**src/rtl/pc_fetch_sequencer.sv**
```systemverilog
// Fetch/execute sequencer for the 32-bit MIPS core.
// Owns the architectural PC and retired counter and handles stall, halt and fetch timeout.
module pc_fetch_sequencer #(
    parameter int unsigned PC_W     = 14,
    parameter int unsigned RESET_PC = 0,
    parameter int unsigned TIMEOUT  = 15,
    parameter int unsigned CNT_W    = 16
) (
    input  logic             clk_i,
    input  logic             reset_i,
    output logic             imem_req_o,
    output logic [PC_W-1:0]  imem_addr_o,
    input  logic             imem_ack_i,
    input  logic [31:0]      imem_rdata_i,
    output logic [31:0]      instr_o,
    output logic             instr_valid_o,
    input  logic             exec_done_i,
    input  logic             stall_i,
    input  logic             halt_i,
    input  logic [PC_W-1:0]  new_pc_i,
    output logic [PC_W-1:0]  pc_o,
    output logic [CNT_W-1:0] retired_o,
    output logic             halted_o,
    output logic             fetch_err_o
);

    localparam int unsigned TO_W = $clog2(TIMEOUT + 1);
    localparam logic [TO_W-1:0] TO_LAST = TO_W'(TIMEOUT - 1);
    localparam logic [TO_W-1:0] TO_MAX  = TO_W'(TIMEOUT);

    typedef enum logic [1:0] {
        ST_RST_WAIT,
        ST_FETCH,
        ST_EXEC,
        ST_HALT
    } state_e;

    state_e            state_q, state_d;
    logic [PC_W-1:0]   pc_q, pc_d;
    logic [31:0]       instr_q, instr_d;
    logic [CNT_W-1:0]  retired_q, retired_d;
    logic              halted_q, halted_d;
    logic              fetchErr_q, fetchErr_d;
    logic [TO_W-1:0]   toCnt_q, toCnt_d;

    // An ack arriving on the last allowed cycle is taken, so the timeout
    // fires only when the cycle that would reach TIMEOUT also lacks an ack.
    always_comb begin
        state_d       = state_q;
        pc_d          = pc_q;
        instr_d       = instr_q;
        retired_d     = retired_q;
        halted_d      = halted_q;
        fetchErr_d    = fetchErr_q;
        toCnt_d       = toCnt_q;
        imem_req_o    = 1'b0;
        instr_valid_o = 1'b0;

        case (state_q)
            ST_RST_WAIT: begin
                state_d = ST_FETCH;
            end
            ST_FETCH: begin
                imem_req_o = 1'b1;
                if (imem_ack_i) begin
                    instr_d = imem_rdata_i;
                    state_d = ST_EXEC;
                end else if (toCnt_q == TO_LAST) begin
                    toCnt_d    = TO_MAX;
                    fetchErr_d = 1'b1;
                    halted_d   = 1'b1;
                    state_d    = ST_HALT;
                end else begin
                    toCnt_d = toCnt_q + TO_W'(1);
                end
            end
            ST_EXEC: begin
                instr_valid_o = 1'b1;
                if (exec_done_i && !stall_i) begin
                    retired_d = retired_q + CNT_W'(1);
                    if (halt_i) begin
                        halted_d = 1'b1;
                        state_d  = ST_HALT;
                    end else begin
                        pc_d    = new_pc_i;
                        toCnt_d = '0;
                        state_d = ST_FETCH;
                    end
                end
            end
            ST_HALT: begin
                state_d = ST_HALT;
            end
            default: begin
                state_d = ST_RST_WAIT;
            end
        endcase
    end

    always_ff @(posedge clk_i) begin
        if (reset_i) begin
            state_q    <= ST_RST_WAIT;
            pc_q       <= PC_W'(RESET_PC);
            instr_q    <= '0;
            retired_q  <= '0;
            halted_q   <= 1'b0;
            fetchErr_q <= 1'b0;
            toCnt_q    <= '0;
        end else begin
            state_q    <= state_d;
            pc_q       <= pc_d;
            instr_q    <= instr_d;
            retired_q  <= retired_d;
            halted_q   <= halted_d;
            fetchErr_q <= fetchErr_d;
            toCnt_q    <= toCnt_d;
        end
    end

    assign imem_addr_o = pc_q;
    assign pc_o        = pc_q;
    assign instr_o     = instr_q;
    assign retired_o   = retired_q;
    assign halted_o    = halted_q;
    assign fetch_err_o = fetchErr_q;

endmodule
```
**config.mk**
```make
export PLATFORM = asap7
export DESIGN_NAME = pc_fetch_sequencer
export DESIGN_NICKNAME = d
export VERILOG_FILES = /design/src/rtl/pc_fetch_sequencer.sv
export SDC_FILE = /design/constraint.sdc
export NUM_CORES = 1
export LEC_CHECK = 0
export BUFFER_PORTS_ARGS = -buffer_cell BUFx2_ASAP7_75t_R
export CORE_MARGIN = 1
export CORE_UTILIZATION = 30
export CORNER = TC
export DETAILED_ROUTE_END_ITERATION = 8
export PLACE_DENSITY_LB_ADDON = 0.05
export SLEW_MARGIN = 20
export SYNTH_ARGS = -nofsm -noshare
export SYNTH_HDL_FRONTEND = slang
export SYNTH_SLANG_ARGS = --single-unit
```
**constraint.sdc**
```tcl
# times in ps, capacitances in fF
create_clock -name clk_i -period 350 [get_ports clk_i]
set_input_delay 17.5 -clock clk_i [delete_from_list [all_inputs] [get_ports clk_i]]
set_output_delay 17.5 -clock clk_i [all_outputs]
set_load 2 [all_outputs]
```
==> out/metrics.cfg, run 1 <==
[sta]
finClkSkew_ps = 3.826
slew_violations = 0
rsz0062_at_grt = false
setup_viol = 0
finalCriticalPeriod_ps = 308.1
finalCritPeriodShare_pct = 88.03
fmax_mhz = 3246
max_slew.worst_pin.slew_ps = 104.1
finalHoldViolCount = 0
fin_tns_setup_ps = 0
slew_headroom_pct = 67.46

[drt]
viasPerCell = 5.909
ant_nets = 0
remaining_drc_errors = 0
finalWirelength_mm = 1.089
wl_per_cell_um = 1.650
drt-initial-drc-count = 98
drt-pass1-iter-count = 5
vias = 3900

[global_routing]
grt_pass1_vias = 3768
grt_start_max_net_pins = 42
grt_pass1_wl_mm = 1.680
grt_usage_pct = 6.645
grt_overflow = 0

[cts]
worstSkewPairLatency_ps = 63
cts_tree = done
cts_root_buffer = BUFx4
postCtsSetupBuffers = 0
cts_htree_levels = 3
clk_pin_slew_ps = 22
ctsResizeCount = 0
cts_hold_buf = 76
clock_sinks = 70
numCtsBuffers = 9
clock_path_buffers = 2

[worst_setup_path]
worstPathRequired_ps = 410
setup.worst_path.class = reg2reg
r2r_setup_slack_ps = 42
cp_data_arrival_time_ps = 368
worstPathMaxFanout = 13
reg2reg_from = state_q[0]
end_kind = flop
startpoint_type = flop
worstRegToRegCells = 5
r2r_end = retired_o[15]

[floorplan]
die_area_um2 = 201.4
rows = 44
core_region_area_um2 = 144.3
ios = 132
die_w_um = 14.19
start_util_pct = 30.89
fp.dieH_um = 14.19

[power]
p_leak_nw = 59.60
vdd_drop_max_v = 0.001605
power_density_mw_per_mm2 = 8078

[synthesis]
synth_warnings = 1
synth_cell_types = 24
ys.flop_type = DFFHQNx1
yosysSeqAreaShare_pct = 45.78
netlist_instances = 361
avgSynthCellArea_um2 = 0.1235
syn_nets = 413
syn_area_um2 = 44.59
synth_seq_cells = 70
synthArstFlopShare_pct = 0

[hold_path]
hold_depth = 3
min_path_type = in2reg
min_from = stall_i
whs_endpoint = state_q[0]

[outcome]
status = finished clean

[cells_and_area]
final_cells = 660
drive_gt1_share_pct = 54.72
syn_to_final_growth_pct = 41.30
antennaDiodeCount = 0
post-route-util_pct = 43.65
fin_area_um2 = 63.00
nets = 620

[placement]
place_inst = 550
gp_congestion = 0.5534
io_buffers = 131
dp_hpwl_um = 719.7
place_area_um2 = 54.54

[job]
cap_violations = 0

==> state kept, by name, summed over array words and instances, names as in the netlist <==
| register | cells |
|---|---|
| halted_o | 1 |
| toCnt_q | 4 |
| instr_o | 32 |
| retired_o | 16 |
| state_q | 2 |
| imem_addr_o | 14 |
| fetch_err_o | 1 |
==> worst max path at each step <==
| stage | startpoint | end | slack (ps) | cells after the start |
|---|---|---|---|---|
| floorplan | retired_o[2] | retired_o[15] | 73 | 6 |
| global placement | state_q[0] | retired_o[15] | 47 | 5 |
| detailed placement | state_q[0] | retired_o[15] | 47 | 5 |
| CTS | state_q[0] | retired_o[15] | 42 | 5 |
| global route | state_q[0] | retired_o[15] | 34 | 5 |
| finish | state_q[0] | retired_o[15] | 42 | 5 |
==> cell type report <==
type | count | area [um^2]
fill | 767 | 81.34
sequential | 70 | 20.41
multi-input combinational | 177 | 18.04
timing repair buffer | 233 | 17.09
inverter | 77 | 3.368
tap | 88 | 2.566
clock buffer | 15 | 1.531
==> per-layer routing <==
metal / vias to the layer above / wire length, um / track usage, %
M1: 1597 / - / -
M2: 1997 / 441 / 14.30
M3: 227 / 462 / 11.55
M4: 79 / 106 / 2.907
M5: 0 / 78 / 4.225
M6: 0 / 0 / 0
M7: - / 0 / 0
==> layout by cell type (no fill, tap or decap), drive strengths merged <==
cell type / instances
BUF: 248
AOI21: 2
AO31: 1
OR2: 4
NOR2: 4
OAI21: 5
AND2: 5
AO221: 1
OA21: 1
AND3: 14
NOR3: 1
DFFHQN: 70
OR4: 11
OR3: 9
AO32: 2
INV: 77
OR5: 4
OA211: 48
NAND2: 22
AO21: 39
XNOR2: 4
==> where the power goes <==
group / internal, W / total, W / switching (W)
Sequential: 0.000252 / 0.000256 / 0.00000433
Clock: 0.0000725 / 0.000153 / 0.0000804
Combinational: 0.0000551 / 0.0000999 / 0.0000448
==> synth_stat cells (2+ instances only) <==
cell | number | area share [%]
AND2x2 | 5 | 0.98
OR2x2 | 4 | 0.78
OR4x1 | 11 | 2.5
OR5x1 | 4 | 1.0
AND3x1 | 13 | 2.6
BUFx2 | 36 | 5.9
OA211x2 | 48 | 13
NAND2x1 | 22 | 4.3
AO32x1 | 2 | 0.52
INVx1 | 77 | 7.6
XNOR2x2 | 4 | 1.4
OAI21x1 | 5 | 1.3
OR3x1 | 8 | 1.6
DFFHQNx1 | 70 | 46
NOR2x1 | 4 | 0.78
AOI21x1 | 2 | 0.52
AO21x1 | 39 | 7.7
==> critical path, cell delays in order (launching register included) <==
cell      delay, ps
DFFHQNx1         70
INVx1            20
OR5x1            82
OR3x1            67
OR4x1            44
AND3x2           19
==> stage by stage <==
stage | worst slack (ps) | power [W] | hold slack [ps]
after CTS | 42.09 | 0.0005114 | 0.1018
final | 41.89 | 0.0005089 | 3.279
after floorplan | 72.92 | 0.0003221 | 36.90
after global placement | 47.42 | 0.0003484 | 46.12
after global routing | 34.25 | 0.0005266 | 0.6932
after detailed placement | 46.53 | 0.0003483 | 46.00
==> logic make-up after synthesis <==
| family | Yosys count | synth area share (%) |
|---|---|---|
| compound gates | 99 | 23.64 |
| xor+xnor | 4 | 1.439 |
| buf+inv | 114 | 13.77 |
| flops | 70 | 45.78 |
| simple gates | 74 | 15.37 |
No activity file was read; power rests on OpenSTA's default activity.
==> inputs of run 2 (changes only) <==
--- a/config.mk
+++ b/config.mk
@@ -5,13 +5,13 @@
 export SDC_FILE = /design/constraint.sdc
 export NUM_CORES = 1
 export LEC_CHECK = 0
-export BUFFER_PORTS_ARGS = -buffer_cell BUFx2_ASAP7_75t_R
+export BUFFER_PORTS_ARGS = -buffer_cell BUFx3_ASAP7_75t_R
 export CORE_MARGIN = 1
 export CORE_UTILIZATION = 30
 export CORNER = TC
 export DETAILED_ROUTE_END_ITERATION = 8
 export PLACE_DENSITY_LB_ADDON = 0.05
-export SLEW_MARGIN = 20
+export SLEW_MARGIN = 15
 export SYNTH_ARGS = -nofsm -noshare
 export SYNTH_HDL_FRONTEND = slang
 export SYNTH_SLANG_ARGS = --single-unit
==> out/metrics.cfg, run 2 (synthesis results as in run 1) <==
[outcome]
status = finished clean

[power]
p_sw_w = 0.0001329  ; +2.6%
p_comb_share_pct = 19.9  ; +0.3 points
power_density_mw_per_mm2 = 8266  ; +2.3%
p_leak_nw = 66.50  ; +12%
clockPowerShare_pct = 32.6  ; +2.6 points
vdd_drop_max_v = 0.002291  ; +43%
power_switching_share_pct = 24.68  ; -0.78 points
p_seq_share_pct = 47.5  ; -2.8 points
internal_power_w = 0.0004055  ; +6.9%

[global_routing]
grt_start_max_net_pins = 38  ; -9.5%
grt_overflow = 0  ; unchanged
grt_pass1_wl_mm = 1.686  ; +0.36%
grt_pass1_vias = 3811  ; +1.1%
grt_usage_pct = 6.672  ; +0.027 points

[drt]
wl_per_cell_um = 1.608  ; -2.6%
dr_wl_m3_um = 452  ; -2.2%
m2_length_um = 433  ; -1.8%
wl_m4_um = 109  ; +2.8%
vias = 3815  ; -2.2%
top_layer = M5
finalWirelength_mm = 1.061  ; -2.6%
drt-pass1-iter-count = 4  ; -1
remaining_drc_errors = 0  ; unchanged
viasPerCell = 5.780  ; -2.2%
ant_nets = 0  ; unchanged
drt-initial-drc-count = 89  ; -9.2%

[worst_setup_path]
r2r_end = retired_o[15]
r2r_setup_slack_ps = 44  ; +2 ps
cp_data_arrival_time_ps = 367  ; about the same
worstPathRequired_ps = 411  ; about the same
end_kind = flop
startpoint_type = flop
setup.worst_path.class = reg2reg
worstRegToRegCells = 5  ; unchanged
worstPathMaxFanout = 13  ; unchanged
reg2reg_from = state_q[0]

[cts]
clock_path_buffers = 2  ; unchanged
cts_htree_levels = 3  ; unchanged
postCtsSetupBuffers = 0  ; unchanged
cts_root_buffer = BUFx4
worstSkewPairLatency_ps = 64  ; about the same
ctsResizeCount = 0  ; unchanged
numCtsBuffers = 9  ; unchanged
cts_tree = done
clk_pin_slew_ps = 23  ; about the same
clock_sinks = 70  ; unchanged

[floorplan]
start_util_pct = 30.89  ; unchanged
die_w_um = 14.19  ; unchanged
rows = 44  ; unchanged
ios = 132  ; unchanged
die_area_um2 = 201.4  ; unchanged
fp.dieH_um = 14.19  ; unchanged
core_region_area_um2 = 144.3  ; unchanged

[cells_and_area]
final_common_cell = BUFx3
nets = 619  ; -0.16%
drive_gt1_share_pct = 54.72  ; unchanged
fillers = 763  ; -0.52%
layout_common_cells = BUFx3 (136), BUFx2 (96), INVx1 (77), DFFHQNx1 (70), OA211x2 (48)
syn_to_final_growth_pct = 46.11
antennaDiodeCount = 0  ; unchanged
largest_register_ffs = 32  ; unchanged
post-route-util_pct = 45.13  ; +1.5 points

[sta]
fmax_mhz = 3269  ; +0.71%
fin_tns_setup_ps = 0  ; unchanged
rsz0062_at_grt = false
finalCriticalPeriod_ps = 305.9  ; -2.186 ps
max_slew.worst_pin.slew_ps = 101.5  ; -2.610 ps
finalHoldViolCount = 0  ; unchanged
finClkSkew_ps = 4.266  ; +0.4391 ps
setup_viol = 0  ; unchanged
slew_headroom_pct = 68.28  ; +0.82 points
slew_violations = 0  ; unchanged
finalCritPeriodShare_pct = 87.41  ; -0.62 points

[placement]
gp_congestion = 0.5357  ; -3.2%
io_buffers = 131  ; unchanged
dp_hpwl_um = 709  ; -1.5%

[hold_path]
hold_depth = 5  ; +2
whs_endpoint = state_q[1]
min_path_type = in2reg
min_from = reset_i

[job]
cap_violations = 0  ; unchanged

==> run 2: critical path: stages, from the launching register on <==
cell      delay (ps)
DFFHQNx1          70
INVx1             20
OR5x1             83
OR3x1             67
OR4x1             44
AND3x2            19
==> run 2: worst max path at each step <==
stage	start	end	slack (ps)	cells after the start
finish	state_q[0]	retired_o[15]	44	5
global placement	state_q[0]	retired_o[15]	49	5
global route	state_q[0]	retired_o[15]	31	5
detailed placement	state_q[0]	retired_o[15]	46	5
floorplan	retired_o[2]	retired_o[15]	73	6
CTS	state_q[0]	retired_o[15]	43	5
==> run 2: cell type report <==
type | count | area [um^2] | share of cell area, %
tap | 88 | 2.566 | 3.939
multi-input combinational | 177 | 18.04 | 27.69
sequential | 70 | 20.41 | 31.33
clock inverter | 1 | 0.07290 | 0.1119
inverter | 77 | 3.368 | 5.170
clock buffer | 15 | 1.793 | 2.753
timing repair buffer | 232 | 18.90 | 29.01
==> run 2: layer usage <==
layer	vias up	track usage, %
M1	1596	-
M2	1937	14.23
M3	205	11.87
M4	77	3.388
M5	0	3.535
M6	0	0
M7	-	0
==> run 2: power groups by stage <==
stage	clock network, W	registers, W	logic, W
after floorplan	0	0.000266	0.0000565
after global placement	0	0.000266	0.0000894
after detailed placement	0	0.000266	0.0000896
after CTS	0.000181	0.000256	0.000108
after global routing	0.000188	0.000256	0.000113
final	0.000175	0.000256	0.000107
==> run 2: stage by stage <==
step	instance area (um^2)	instances	hold slack, ps	power, W	setup slack (ps)
after floorplan	44.59	361	36.90	0.0003221	72.92
after global placement	56.28	548	40.07	0.0003554	49.05
after detailed placement	56.28	548	40.41	0.0003556	46.49
after CTS	65.14	660	7.063	0.0005449	42.93
after global routing	65.14	660	6.364	0.0005575	31.32
final	65.14	660	8.914	0.0005385	44.08
==> run 2: timing repair <==
action | CTS | global route
hold endpoints to repair | 54 | 0
hold buffers | 96 | 0
setup endpoints to repair | 0 | 0
